===== src/rtl/clk_div_multi.sv =====
// Multi-channel programmable clock divider.
// Each channel produces a registered divided clock (high ceil(P/2), low floor(P/2))
// and a one-cycle tick at every period start. Divisor writes go through a shadow
// register. The shadow is loaded at a period boundary, or at once when the channel
// is disabled. A sync pulse realigns every channel to the start of its period.
module clk_div_multi #(
  parameter int  NUM_CH      = 4,
  parameter int  CNT_W       = 27,
  parameter int  DEFAULT_DIV = 100_000_000,
  localparam int CH_W        = (NUM_CH > 1) ? $clog2(NUM_CH) : 1
) (
  input  logic              clk_100MHZ,
  input  logic              rst,
  input  logic [NUM_CH-1:0] en,
  input  logic              sync,
  input  logic              cfg_valid,
  input  logic [CH_W-1:0]   cfg_ch,
  input  logic [CNT_W-1:0]  cfg_div,
  output logic              cfg_ready,
  output logic [NUM_CH-1:0] clk_out,
  output logic [NUM_CH-1:0] tick
);

  localparam logic [CNT_W-1:0] RST_DIV = CNT_W'(DEFAULT_DIV);
  localparam logic [CNT_W-1:0] MIN_DIV = CNT_W'(2);
  localparam logic [CNT_W-1:0] ONE     = CNT_W'(1);

  logic             cfg_ready_q;
  logic             cfg_ready_d;
  logic             cfg_acc;
  logic [CNT_W-1:0] cfg_div_sat;

  // Handshake: an accepted write drops ready for one cycle; divisors below 2 clamp to 2.
  always_comb begin
    cfg_acc     = cfg_valid && cfg_ready_q;
    cfg_ready_d = !cfg_acc;
    cfg_div_sat = (cfg_div < MIN_DIV) ? MIN_DIV : cfg_div;
  end

  // Ready register, high out of reset.
  always_ff @(posedge clk_100MHZ or posedge rst) begin
    if (rst) begin
      cfg_ready_q <= 1'b1;
    end else begin
      cfg_ready_q <= cfg_ready_d;
    end
  end

  assign cfg_ready = cfg_ready_q;

  for (genvar i = 0; i < NUM_CH; i++) begin : g_ch
    localparam logic [CH_W-1:0] IDX = CH_W'(i);

    logic [CNT_W-1:0] cnt_q, cnt_d;
    logic [CNT_W-1:0] div_q, div_d;
    logic [CNT_W-1:0] shd_q, shd_d;
    logic             pend_q, pend_d;
    logic             clk_q, clk_d;
    logic             tick_q, tick_d;
    logic [CNT_W-1:0] half;
    logic             wr_sel;

    // High phase length: ceil(P/2) without needing an extra carry bit.
    assign half   = div_q - (div_q >> 1);
    // Writes to a non-existent channel match no IDX and are dropped.
    assign wr_sel = cfg_acc && (cfg_ch == IDX);

    // Next state: sync beats counting; a disabled channel takes a pending divisor at once.
    always_comb begin
      cnt_d  = cnt_q;
      div_d  = div_q;
      shd_d  = shd_q;
      pend_d = pend_q;
      clk_d  = clk_q;
      tick_d = 1'b0;
      if (sync) begin
        if (pend_q) begin
          div_d  = shd_q;
          pend_d = 1'b0;
        end
        cnt_d  = '0;
        clk_d  = en[i];
        tick_d = en[i];
      end else if (en[i]) begin
        if (cnt_q == div_q - ONE) begin
          cnt_d  = '0;
          clk_d  = 1'b1;
          tick_d = 1'b1;
          if (pend_q) begin
            div_d  = shd_q;
            pend_d = 1'b0;
          end
        end else begin
          cnt_d = cnt_q + ONE;
          if (cnt_q == half - ONE) begin
            clk_d = 1'b0;
          end
        end
      end else if (pend_q) begin
        div_d  = shd_q;
        pend_d = 1'b0;
        cnt_d  = '0;
        clk_d  = 1'b0;
      end
      // A write on this edge lands in the shadow after any load above, so it waits.
      if (wr_sel) begin
        shd_d  = cfg_div_sat;
        pend_d = 1'b1;
      end
    end

    // Channel state registers with immediate reset to the default divisor.
    always_ff @(posedge clk_100MHZ or posedge rst) begin
      if (rst) begin
        cnt_q  <= '0;
        div_q  <= RST_DIV;
        shd_q  <= RST_DIV;
        pend_q <= 1'b0;
        clk_q  <= 1'b0;
        tick_q <= 1'b0;
      end else begin
        cnt_q  <= cnt_d;
        div_q  <= div_d;
        shd_q  <= shd_d;
        pend_q <= pend_d;
        clk_q  <= clk_d;
        tick_q <= tick_d;
      end
    end

    assign clk_out[i] = clk_q;
    assign tick[i]    = tick_q;
  end

endmodule


===== config.mk =====
export PLATFORM = asap7
export DESIGN_NAME = clk_div_multi
export DESIGN_NICKNAME = d
export VERILOG_FILES = /design/src/rtl/clk_div_multi.sv
export SDC_FILE = /design/constraint.sdc
export NUM_CORES = 1
export LEC_CHECK = 0
export ABC_AREA = 1
export BUFFER_PORTS_ARGS = -buffer_cell BUFx2_ASAP7_75t_R
export CAP_MARGIN = 20
export CORE_MARGIN = 0.75
export CORE_UTILIZATION = 25
export CORNER = BC
export DETAILED_ROUTE_END_ITERATION = 8
export SYNTH_ARGS = -nofsm -noshare
export SYNTH_HDL_FRONTEND = slang
export SYNTH_SLANG_ARGS = --single-unit

===== constraint.sdc =====
# times in ps, capacitances in fF
create_clock -name clk_100MHZ -period 1360 [get_ports clk_100MHZ]
set_input_delay 0 -clock clk_100MHZ [delete_from_list [all_inputs] [get_ports clk_100MHZ]]
set_output_delay 0 -clock clk_100MHZ [all_outputs]
set_load 10 [all_outputs]

# [Word-level counts from Yosys, hierarchy flattened]
# Cells that the tools add are included.
# Widths: inputs -> output; s select.
[word_totals] rom_bits=0 ram_bits=0 latchBits=0 output_inout_bits=9 word_cells=161 inputBits=37 register_bits=337 n_memories=0
[classes] addsub=16 multipliers=0 shifts=0 bitwise_logic=0 muxes=81 n_reduce_logical=15 n_lt_le_gt_ge=1 div_mod_pow=0 n_eq_ne=23
[ops] op="$mux 27" n=33
[ops] op="$eq 27x27->1" n=8
[ops] op="$sub 27x1->27 const B" n=8
[ops] op="$add 27x1->27 const B" n=4
[ops] op="$sub 27x26->27" n=4
[ops] op="$mux 1" n=48
[ops] op="$ne 4x1->1 const B" n=8
[ops] op="$lt 27x2->1 const B" n=1
[ops] op="$ne 3x1->1 const B" n=4
[ops] op="$reduce_bool 3->1" n=4
[ops] op="$reduce_and 2->1" n=4
[ops] op="$logic_and 1x1->1" n=5
[ops] op="$eq 2x2->1 const B" n=2
[ops] op="$eq 2x1->1 const B" n=1
[ops] op="$logic_not 2->1" n=1
[ops] op="$logic_not 1->1" n=1

# [Logic depth before layout (Yosys ltp)]
# Gate-level depths: netlist (run 1).
[logic_depth] ltp_word=7 ltp_mapped=18 depth_no_buf=16

# [Least setup slack after synthesis (run 1)]
# No wires, ideal clock.
[synth_path] path_type="reg-to-reg" start="reg g_ch[1].div_q[2]" end="reg g_ch[1].cnt_q[10]" path_slack_ps=1023.0 stages_incl_launch_ff=17 arrival_time_ps=322.2 setup_time_ps=14.8 required_time_ps=1345.2 n_path_buf=2 synth_period_minus_slack_ps=337.0 cell_sequence="DFFASRHQNx1 > NAND2x1 > NOR2x2 > NAND2x2 > NOR2x2 > NOR2x1 > NOR2x1 > XOR2x2 > NOR2x1 > NAND2x1 > NOR2x1 > NAND2x1 > OAI21x1 > BUFx6f > AND2x4 > BUFx12f > NOR2x2"
[synth_via] elab_chain_len=5
[synth_lines] element="start: declaration" line_no="55" text="logic [CNT_W-1:0] div_q, div_d;"
[synth_lines] element="start signal: assignment" line_no="123" text="div_q <= div_d;"
[synth_lines] element="$sub 27x1->27" line_no="85" text="if (cnt_q == div_q - ONE) begin"
[synth_lines] element="$eq 27x27->1" line_no="85"
[synth_lines] element="$mux 27" line_no="85"
[synth_lines] element="$mux 27" line_no="84" text="end else if (en[i]) begin"
[synth_lines] element="$mux 27" line_no="76" text="if (sync) begin"
[synth_lines] element="end signal: assignment" line_no="122" text="cnt_q <= cnt_d;"
[synth_lines] element="end: declaration" line_no="54" text="logic [CNT_W-1:0] cnt_q, cnt_d;"
# Every way passes these cells.
# A chain may end at the register's enable or synchronous reset.

# [Worst setup path in the final report (run 1)]
[layout_path] start="reg g_ch[0].div_q[0]" end="reg g_ch[0].div_q[26]"
[layout_via] elab_chain_len=3
[layout_lines] element="start: declaration" line_no="55"
[layout_lines] element="start signal: assignment" line_no="123"
[layout_lines] element="$sub 27x1->27" line_no="85"
[layout_lines] element="$eq 27x27->1" line_no="85"
[layout_lines] element="$ne 3x1->1 (no source line)"
# Every way passes these cells.

==> results of run 1 <==
-- how the worst min path moves through the flow --
stage / slack, ps / from / to / cells after the start
6_report: 4 / cfg_div[5] / g_ch[1].shd_q[5] / 6
5_1_grt: 0.3 / cfg_div[12] / g_ch[2].shd_q[12] / 6
4_1_cts: 0.3 / cfg_div[0] / g_ch[0].shd_q[0] / 7
3_5_place_dp: 10 / cfg_valid / cfg_ready / 2
3_3_place_gp: 9 / cfg_valid / cfg_ready / 2
2_1_floorplan: -4 / cfg_valid / cfg_ready / 1
-- final cells by class --
type / instances / area (sq um)
clock buffer: 31 / 7.975
clock inverter: 5 / 0.9623
fill: 6432 / 1046
inverter: 330 / 14.46
multi-input combinational: 1987 / 214.2
sequential: 337 / 127.8
tap: 353 / 10.29
tie: 337 / 14.74
timing repair buffer: 252 / 18.97
-- per-stage QoR --
stage / hold slack (ps) / total power [uW] / instance area (sq um) / util, % / setup slack [ps]
2_1_floorplan: -3.567 / 1101 / 380.7 / - / 380.8
3_3_place_gp: 9.479 / 1146 / 385.9 / 26.52 / 916.3
3_5_place_dp: 9.535 / 1150 / 385.9 / 26.52 / 910.3
4_1_cts: 0.2505 / 1476 / 409.0 / 28.10 / 904.7
5_1_grt: 0.3385 / 1523 / 409.3 / 28.12 / 878.7
6_report: 4.419 / 1469 / 409.3 / 28.12 / 894.3
-- logic make-up after synthesis --
kind of cell / synth area share, %
xor gates and xnor gates: 10.80
AOI/OAI and AO/OA: 12.18
DFF: 34.90
other: 0.01195
and+or+nand+nor: 35.52
buffers and inverters: 6.588
-- synth_stat cells (2+ instances only) --
cell,count
NOR3x1,35
XOR2x2,227
DFFASRHQNx1,337
OR2x2,6
AOI22x1,2
NAND2x2,15
OA21x2,22
OR4x1,12
BUFx12f,4
BUFx2,80
NOR2x1,436
OAI22x1,2
OAI21x1,174
OR5x1,9
INVx1,330
BUFx3,15
BUFx6f,7
AND2x2,58
BUFx4f,4
AND4x1,23
AND3x1,138
AOI211x1,4
XNOR2x2,13
NOR2x2,31
AOI21x1,60
AO21x1,154
AND5x1,6
OR3x1,4
NAND3x1,112
AND2x4,2
NAND2x1,434
XOR2x1,6
-- what timing repair did --
item,CTS,global route
resized for setup,0,0
setup endpoints to repair,0,0
hold buffers,194,0
setup buffers,0,0
endpoints found under the hold margin,289,0
-- worst min-delay path, cell delays in order --
cell and delay [ps]:
BUFx2 10, BUFx2 12, BUFx2 12, BUFx2 16, BUFx2 21, AO21x1 19
-- layout by cell type, fill, tap and decap left out, types with 2 or more instances in the layout --
cell and n:
NOR2x1 436, NAND2x1 433, DFFASRHQNx1 337, TIEHIx1 337
INVx1 329, BUFx2 240, XOR2x2 227, OAI21x1 174
AO21x1 154, AND3x1 138, NAND3x1 112, AOI21x1 60
AND2x2 58, NOR3x1 35, NOR2x2 31, AND4x1 23
OA21x2 22, BUFx16f 18, NAND2x2 16, XNOR2x2 13
OR4x1 12, BUFx8 10, OR5x1 9, BUFx3 9
XOR2x1 6, OR2x2 6, AND5x1 6, OR3x1 4
AOI211x1 4, BUFx12 3, BUFx6f 3, AOI22x1 2
AND2x4 2, OAI22x1 2, INVx3 2
-- layer usage --
| layer | part of all wire, % | wire length, um | vias up | global-route usage (%) |
|---|---|---|---|---|
| M1 | - | - | 9356 | - |
| M5 | 1.9 | 152 | 0 | 0.8634 |
| M2 | 42 | 3309 | 13793 | 15.08 |
| M4 | 6.3 | 497 | 85 | 0.6797 |
| M7 | 0 | 0 | - | 0 |
| M6 | 0 | 0 | 0 | 0 |
| M3 | 49 | 3881 | 902 | 12.18 |
-- flip-flops by register name, indices dropped and copies added, names as in the netlist --
signal       flops
g_ch.div_q     108
g_ch.pend_q      4
g_ch.cnt_q     108
g_ch.clk_q       4
g_ch.shd_q     108
g_ch.tick_q      4
cfg_ready        1
-- power by group through the flow --
stage / Clock, uW / Sequential (uW) / Combinational, uW
global placement: 0 / 460 / 686
global route: 323 / 459 / 742
finish: 307 / 453 / 709
CTS: 312 / 454 / 710
detailed placement: 0 / 460 / 689
floorplan: 0 / 443 / 658
==> metrics.cfg, run 1 <==
[clock_tree]
clk_latency_ps = 76
root_buffer = BUFx8
clock_sinks = 337
numCtsBuffers = 20
cts_tree = done
htreeDepth = 1
clockBufferDepth = 3
cts.clk_slew.worst_paths_ps = 22

[timing]
min_period_ps = 465.7
finalMaxSlewViolations = 0
setup_tns_ps = 0
setup_violations = 0
finalCritPeriodShare_pct = 34.24
rsz0062_at_grt = no
finalHoldViolCount = 0
fin_skew_ps = 9.669
timing.slew.headroom_pct = 13.32
max_freq_mhz = 2147
worst_pin_slew_ps = 277.4

[routing]
initialDrtViolationCount = 355
avgViaCountPerCell = 6.645
ant_nets = 0
drt-total-wl_mm = 7.841
detail_route.wl_per_cell_um = 2.159
dr.pass1.iters = 7
drc_errors = 0
vias = 24136

[grt]
track_usage_pct = 5.936
grt_max_degree = 102
grt_first_pass_wirelength_mm = 12.05
overflow = 0
grt_pass1_vias = 21657

[critical_path]
crit_top_cell = NAND2x1
rr_worst_depth = 14
worstSetupEndpoint = g_ch[0].div_q[26]
startpoint = g_ch[0].div_q[0]
critPathMaxFanout = 47
cp_num_buf_inv = 0
crit_family = simple AND/OR/NAND/NOR gates
critPathLaunchType = flop
r2r_end = g_ch[0].div_q[26]
arrival_ps = 532
cp_num_cells = 14
r2r_slack_ps = 894
regToRegStartpoint = g_ch[0].div_q[0]
required_ps = 1426
critical_path_class = flop to flop
max_stage_delay_ps = 80
crit_chain = NAND2x2 > NOR2x2 > NAND2x2 > NOR2x2 > NAND2x1 > XOR2x2 > XOR2x2 > NAND2x1 > NOR2x1 > NAND2x1 > OAI21x1 > NAND2x2 > NAND2x1 > OAI21x1
critPathCaptureType = flop
cpMaxStageDelayCell = NAND2x2

[final_layout]
nets = 3302
syn_to_final_growth_pct = 11.83
antenna_cells = 0
drive_gt1_share_pct = 20.28
instances_no_fill = 3632

[logic_synthesis]
yosys.area.top_type = DFFASRHQNx1
synth.yosys.seq_area_share_pct = 34.90
synth_cells = 2765
synth-main-ff-cell = DFFASRHQNx1
syn_area_sq_um = 366.0
yosysTopAreaCellShare_pct = 34.90
ys_seq_elements = 337
avgSynthCellArea_sq_um = 0.1324
yosys-top-cells-area = DFFASRHQNx1, NOR2x1, NAND2x1, XOR2x2, OAI21x1
async_reset_ff_share_pct = 100.0
ys_types = 35
ys_warn_count = 1

[placement]
place_congestion = 0.5525
dpl.cell_count = 3401
dpl.hpwl_mm = 5.673
numPortBuffers = 45

[floorplan]
start_util_pct = 25.15
num_io_pins = 46
die_y_um = 39.76
dieWidth_um = 39.76
fp.dieArea_sq_um = 1581
num_rows = 141
core_area_sq_um = 1455

[pwr]
irDropWorstVdd_v = 0.001386
p_per_area_nw_per_um2 = 3589
intPower_uw = 852.0
p_switching_uw = 617.1
p_seq_share_pct = 30.9
p_comb_share_pct = 48.3
power_frac_clock_pct = 20.9
p_leak_uw = 0.2107
switching_share_pct = 42.00

[run_status]
status = finished clean

[hold_path]
hold_path_class = input pin to flop

[run]
maxCapViolCount = 0

Note: power is estimated with default switching activity, not from simulation.
==> inputs of run 2 (changes only) <==
--- a/config.mk
+++ b/config.mk
@@ -5,7 +5,7 @@
 export SDC_FILE = /design/constraint.sdc
 export NUM_CORES = 1
 export LEC_CHECK = 0
-export ABC_AREA = 1
+export ABC_AREA = 0
 export BUFFER_PORTS_ARGS = -buffer_cell BUFx2_ASAP7_75t_R
 export CAP_MARGIN = 20
 export CORE_MARGIN = 0.75
==> constraint.sdc (replaced) <==
# times in ps, capacitances in fF
create_clock -name clk_100MHZ -period 460 [get_ports clk_100MHZ]
set_input_delay 0 -clock clk_100MHZ [delete_from_list [all_inputs] [get_ports clk_100MHZ]]
set_output_delay 0 -clock clk_100MHZ [all_outputs]
set_load 10 [all_outputs]
==> run 2 against run 1 <==
  * The flow now finishes with violations (hold timing)
  * Wire length fell by 4.0%
  * Cell count fell by 17%
  * Clock skew fell by 1.2 ps
  * Via count fell by 7.1%
  * Total power rose by 140%
  * Clock power rose to 2.6 times the previous value
==> metrics.cfg, run 2 <==
[run_status]
status = complete, but fails checks
violations = hold timing

[final_layout]
syn_to_final_growth_pct = 11.35
top_regs = g_ch.cnt_q: 108 flops, g_ch.div_q: 108 flops, g_ch.shd_q: 108 flops
antenna_cells = 0
final_cell_mix = DFFASRHQNx1, TIEHIx1, XNOR2x2, BUFx2, NAND2x1
nets = 2716
finish.utilization_pct = 27.94
drive_gt1_share_pct = 36.63

[clock_tree]
cts_tree = done
cts.clk_slew.worst_paths_ps = 17
clk_latency_ps = 73
postCtsSetupRepairBufs = 0
cts_hold_buffers = 169
root_buffer = BUFx8
numCtsBuffers = 19
clockBufferDepth = 3
clock_sinks = 337
htreeDepth = 1

[logic_synthesis]
async_reset_ff_share_pct = 100.0
ys_seq_elements = 337
yosysMostFrequentCell = DFFASRHQNx1
yosys.area.top_type = DFFASRHQNx1
ys_types = 44
ys_warn_count = 1
synth_commonest_cells = DFFASRHQNx1, XNOR2x2, NAND2x1
synth_cells = 2245
syn_area_sq_um = 329.4
synth.yosys.seq_area_share_pct = 38.78
yosysTopAreaCellShare_pct = 38.78
synth-main-ff-cell = DFFASRHQNx1
avgSynthCellArea_sq_um = 0.1467
yosys-top-cells-area = DFFASRHQNx1, XNOR2x2, OA21x2, NAND2x1, AOI21x1

[critical_path]
critical_path_class = flop to flop
required_ps = 523
r2r_slack_ps = 52
arrival_ps = 471
critPathLaunchType = flop
crit_chain = AND4x1 > AND4x1 > AND5x1 > XNOR2x2 > OR4x1 > OR4x1 > OA31x2 > OR2x2 > OA211x2
max_stage_delay_ps = 55
cpMaxStageDelayCell = DFFASRHQNx1
r2r_end = g_ch[3].cnt_q[13]
critPathMaxFanout = 21
regToRegStartpoint = g_ch[3].div_q[0]
critPathCaptureType = flop
rr_worst_depth = 9

[timing]
max_freq_mhz = 2451
setup_tns_ps = 0
finalCritPeriodShare_pct = 88.69
worst_pin_slew_ps = 240.1
fin_skew_ps = 8.485
setup_violations = 0
min_period_ps = 408.0
fin_hold_ws_ps = -1.321
finalMaxSlewViolations = 0
rsz0062_at_grt = no
timing.slew.headroom_pct = 24.98
finalHoldViolCount = 1

[run]
maxCapViolCount = 0

[floorplan]
num_rows = 134
core_area_sq_um = 1313
fp.dieArea_sq_um = 1429
start_util_pct = 25.09
dieWidth_um = 37.80
num_io_pins = 46
die_y_um = 37.80

[routing]
vias = 22417
drt-total-wl_mm = 7.526
drc_errors = 0
dr.pass1.iters = 4
detail_route.wl_per_cell_um = 2.488
avgViaCountPerCell = 7.411
initialDrtViolationCount = 531
ant_nets = 0

[grt]
track_usage_pct = 6.193
grt_pass1_vias = 19500
grt_first_pass_wirelength_mm = 11.39
overflow = 0
grt_max_degree = 88

[hold_path]
worstHoldStart = en[0]
hold_path_class = input pin to flop
min_path_cells = 5
hold_path_end = g_ch[0].div_q[2]

[pwr]
fin_total_pwr_uw = 3476
p_per_area_nw_per_um2 = 9476
p_leak_uw = 0.1978
irDropWorstVdd_v = 0.003446

[placement]
dpl.hpwl_mm = 5.107
place_congestion = 0.5606
numPortBuffers = 45

## run 2: cell count changes in the layout (fill, tap and decap cells not counted), moves of 132 or more
cell,before,now
OAI21x1,174,42
NAND2x1,433,210
OA21x2,22,200
XNOR2x2,13,240
NOR2x1,436,32
XOR2x2,227,69
INVx1,329,136
## run 2: cell type report
cell class	count	area (sq um)
Timing Repair Buffer	250	19.23
Multi-Input combinational cell	1597	182.0
Fill cell	5785	946.1
Inverter	137	6.094
Clock inverter	8	0.7727
Tie cell	337	14.74
Tap cell	336	9.798
Sequential cell	337	127.8
Clock buffer	23	6.371
## run 2: stage by stage
stage | hold slack (ps) | setup WS (ps) | instance area [sq um] | std cells
2_1_floorplan | -1.153 | 103.7 | 344.1 | 2581
3_3_place_gp | 17.85 | 66.85 | 347.1 | 2823
3_5_place_dp | 17.85 | 63.78 | 347.1 | 2823
4_1_cts | 0.1468 | 55.60 | 366.7 | 3023
5_1_grt | 0.8941 | 41.25 | 366.8 | 3025
6_report | -1.321 | 52.02 | 366.8 | 3025
## run 2: worst max-delay path by stage
stage	start	depth (start not counted)	endpoint	slack (ps)
detailed placement	g_ch[3].div_q[0]	9	g_ch[3].cnt_q[13]	64
global route	g_ch[2].div_q[1]	10	g_ch[2].div_q[0]	41
CTS	g_ch[3].div_q[0]	9	g_ch[3].cnt_q[13]	56
floorplan	g_ch[0].cnt_q[2]	9	g_ch[0].cnt_q[26]	104
global placement	g_ch[3].div_q[0]	9	g_ch[3].cnt_q[13]	67
finish	g_ch[3].div_q[0]	9	g_ch[3].cnt_q[13]	52
## run 2: critical path: cells and delay by family (launching register included)
family                    cells  cell delay [ps]
AOI/OAI and AO/OA             2               76
xor gates and xnor gates      1               29
DFF                           1               55
and+or+nand+nor               6              228
## run 2: routing by layer
| layer | vias to the layer above | GRT usage [%] | wire length (um) |
|---|---|---|---|
| M5 | 4 | 0.6353 | 107 |
| M1 | 8218 | - | - |
| M2 | 13107 | 16.18 | 3097 |
| M7 | - | 0 | 0 |
| M6 | 0 | 0 | 6 |
| M3 | 1021 | 12.14 | 3613 |
| M4 | 67 | 1.218 | 701 |
## run 2: logic make-up (layout without fill, tap and decap cells)
kind of cell | Yosys count | in the layout | share of synthesized area, %
flip-flops | 337 | 337 | 38.78
AO/OA/AOI/OAI | 479 | 479 | 16.77
other | 1 | 337 | 0.01328
AND/OR/NAND/NOR | 809 | 809 | 23.45
XOR/XNOR | 309 | 309 | 15.04
buffers and inverters | 310 | 418 | 5.949
## run 2: power by group
part	switching, uW	internal, uW
Sequential	295	1150
Clock	406	402
Combinational	487	737
==> inputs of run 3 (changes only) <==
==> constraint.sdc (replaced) <==
# times in ps, capacitances in fF
create_clock -name clk_100MHZ -period 470 [get_ports clk_100MHZ]
set_input_delay 0 -clock clk_100MHZ [delete_from_list [all_inputs] [get_ports clk_100MHZ]]
set_output_delay 0 -clock clk_100MHZ [all_outputs]
set_load 10 [all_outputs]
==> run 3 against run 2 <==
  * The flow now finishes without violations
  * Sequential cell count stayed put
  * Non-clock buffer count increased by 3
  * Hold slack improved by 3.9 ps
  * Core utilization is 0.12 points higher
  * Clock-buffer cell count grew 1
  * Via count is 0.15% higher
  * Total power is 0.69% lower
  * Sequential power hardly changed
  * Final area grew 0.43%
  * Global-route usage decreased by 0.10 points
  * Cell count is 0.26% higher
  * Die area stayed put
  * Critical path type unchanged
  * Critical endpoint is now g_ch[2].clk_q
==> metrics.cfg, run 3 (synthesis gave the netlist of run 2 again) <==
[placement]
dpl.hpwl_mm = 5.024
dpl_cell_area_sq_um = 346.7
numPortBuffers = 45
place_congestion = 0.5567

[pwr]
p_comb_share_pct = 34.8
p_per_area_nw_per_um2 = 9370
p_switching_uw = 1184
intPower_uw = 2267
p_seq_share_pct = 40.8
switching_share_pct = 34.31
irDropWorstVdd_v = 0.004179
p_leak_uw = 0.1986
fin_total_pwr_uw = 3452
power_frac_clock_pct = 24.3

[clock_tree]
clk_latency_ps = 73
clock_sinks = 337
root_buffer = BUFx8
htreeDepth = 1
cts_tree = done
clockBufferDepth = 3
numCtsBuffers = 20
cts.clk_slew.worst_paths_ps = 16

[final_layout]
nets = 2720
top_regs = g_ch.cnt_q: 108 flops, g_ch.div_q: 108 flops, g_ch.shd_q: 108 flops
final_cell_mix = DFFASRHQNx1, TIEHIx1, XNOR2x2, BUFx2, NAND2x1
antenna_cells = 0
drive_gt1_share_pct = 36.82
syn_to_final_growth_pct = 11.84
final.fill_count = 5873
stdcell_area_sq_um = 368.4

[floorplan]
start_util_pct = 25.09
core_area_sq_um = 1313
num_rows = 134
num_io_pins = 46
fp.dieArea_sq_um = 1429
die_y_um = 37.80
dieWidth_um = 37.80

[timing]
setup_tns_ps = 0
timing.slew.headroom_pct = 26.85
finalCritPeriodShare_pct = 92.40
setup_violations = 0
rsz0062_at_grt = no
max_freq_mhz = 2303
fin_hold_ws_ps = 2.602
finalMaxSlewViolations = 0
finalHoldViolCount = 0
worst_pin_slew_ps = 234.1
min_period_ps = 434.3
fin_skew_ps = 9.185

[grt]
track_usage_pct = 6.093
grt_pass1_vias = 19220
grt_first_pass_wirelength_mm = 11.24
grt_max_degree = 72
overflow = 0

[critical_path]
critical_path_class = flop to flop
crit_top_cell = OR5x1
max_stage_delay_ps = 67
required_ps = 535
cp_num_buf_inv = 1
startpoint = g_ch[2].div_q[1]
r2r_end = g_ch[2].clk_q
rr_worst_depth = 10
cpMaxStageDelayCell = DFFASRHQNx1
r2r_slack_ps = 36
crit_family = simple AND/OR/NAND/NOR gates
critPathMaxFanout = 25
cp_num_cells = 10
regToRegStartpoint = g_ch[2].div_q[1]
arrival_ps = 499
critPathCaptureType = flop
critPathLaunchType = flop
crit_chain = AND4x1 > AND3x1 > XNOR2x2 > OR5x1 > OR4x1 > OR5x1 > OA31x2 > OR2x2 > AO32x1 > BUFx2

[routing]
routed-wl-m4_um = 670
wl_m2_mm = 3.099
initialDrtViolationCount = 537
avgViaCountPerCell = 7.402
highest_layer = M6
drc_errors = 0
detail_route.wl_per_cell_um = 2.462
dr.pass1.iters = 4
dr_wl_m3_mm = 3.579
drt-total-wl_mm = 7.467
ant_nets = 0
vias = 22451

[hold_path]
hold_path_end = g_ch[3].shd_q[16]
min_path_cells = 5
worstHoldStart = cfg_div[16]
hold_path_class = input pin to flop

[run]
maxCapViolCount = 0

[run_status]
status = finished clean

[run 3: cell count changes in the layout (fill, tap and decap cells not counted)]
cell / before / now
BUFx12: 2 / 0
BUFx16f: 16 / 20
BUFx2: 216 / 221
BUFx3: 27 / 26
BUFx6f: 7 / 5
CKINVDCx11: 0 / 1
CKINVDCx5p33: 0 / 1
INVx3: 0 / 5
INVx4: 3 / 1
INVx5: 5 / 4
[run 3: tightest hold or removal path, delay by kind of cell]
kind / cells / cell delay, ps
buf+inv: 4 / 63
compound gates: 1 / 19
[run 3: timing repair]
item,in CTS,in global routing
setup buffers,0,0
hold buffers,175,0
resized for setup,0,0
hold endpoints to repair,286,0
[run 3: power by group through the flow]
stage	Combinational, uW	Clock (uW)	Sequential, uW
after floorplan	1180	0	1310
after global placement	1140	0	1430
after detailed placement	1150	0	1430
after CTS	1200	853	1410
after global routing	1250	882	1430
final	1200	840	1410
[run 3: stage by stage]
| step | setup slack (ps) | instances | utilization [%] |
|---|---|---|---|
| final | 35.74 | 3033 | 28.06 |
| after global routing | 27.10 | 3033 | 28.06 |
| after CTS | 48.73 | 3031 | 28.01 |
| after detailed placement | 62.04 | 2820 | 26.41 |
| after global placement | 63.98 | 2820 | 26.41 |
| after floorplan | 113.7 | 2581 | - |
[run 3: area by class of cell]
type                            count  area [sq um]  area share (%)
Timing Repair Buffer              253         19.68           5.343
Sequential cell                   337         127.8           34.68
Clock buffer                       24         6.721           1.825
Tap cell                          336         9.798           2.660
Clock inverter                     12         1.560          0.4235
Multi-Input combinational cell   1597         182.0           49.42
Tie cell                          337         14.74           4.001
Inverter                          137         6.094           1.654
[run 3: how the worst max path moves through the flow]
stage,endpoint,slack (ps)
final,g_ch[2].clk_q,36
after detailed placement,g_ch[2].clk_q,62
after CTS,g_ch[2].clk_q,49
after global placement,g_ch[2].clk_q,64
after global routing,g_ch[2].clk_q,27
after floorplan,g_ch[0].cnt_q[26],114
[run 3: layer usage]
metal	up-vias	GRT usage [%]
M1	8230	-
M2	13143	15.79
M3	1005	11.89
M4	69	1.346
M5	4	0.6104
M6	0	0.1079
M7	-	0
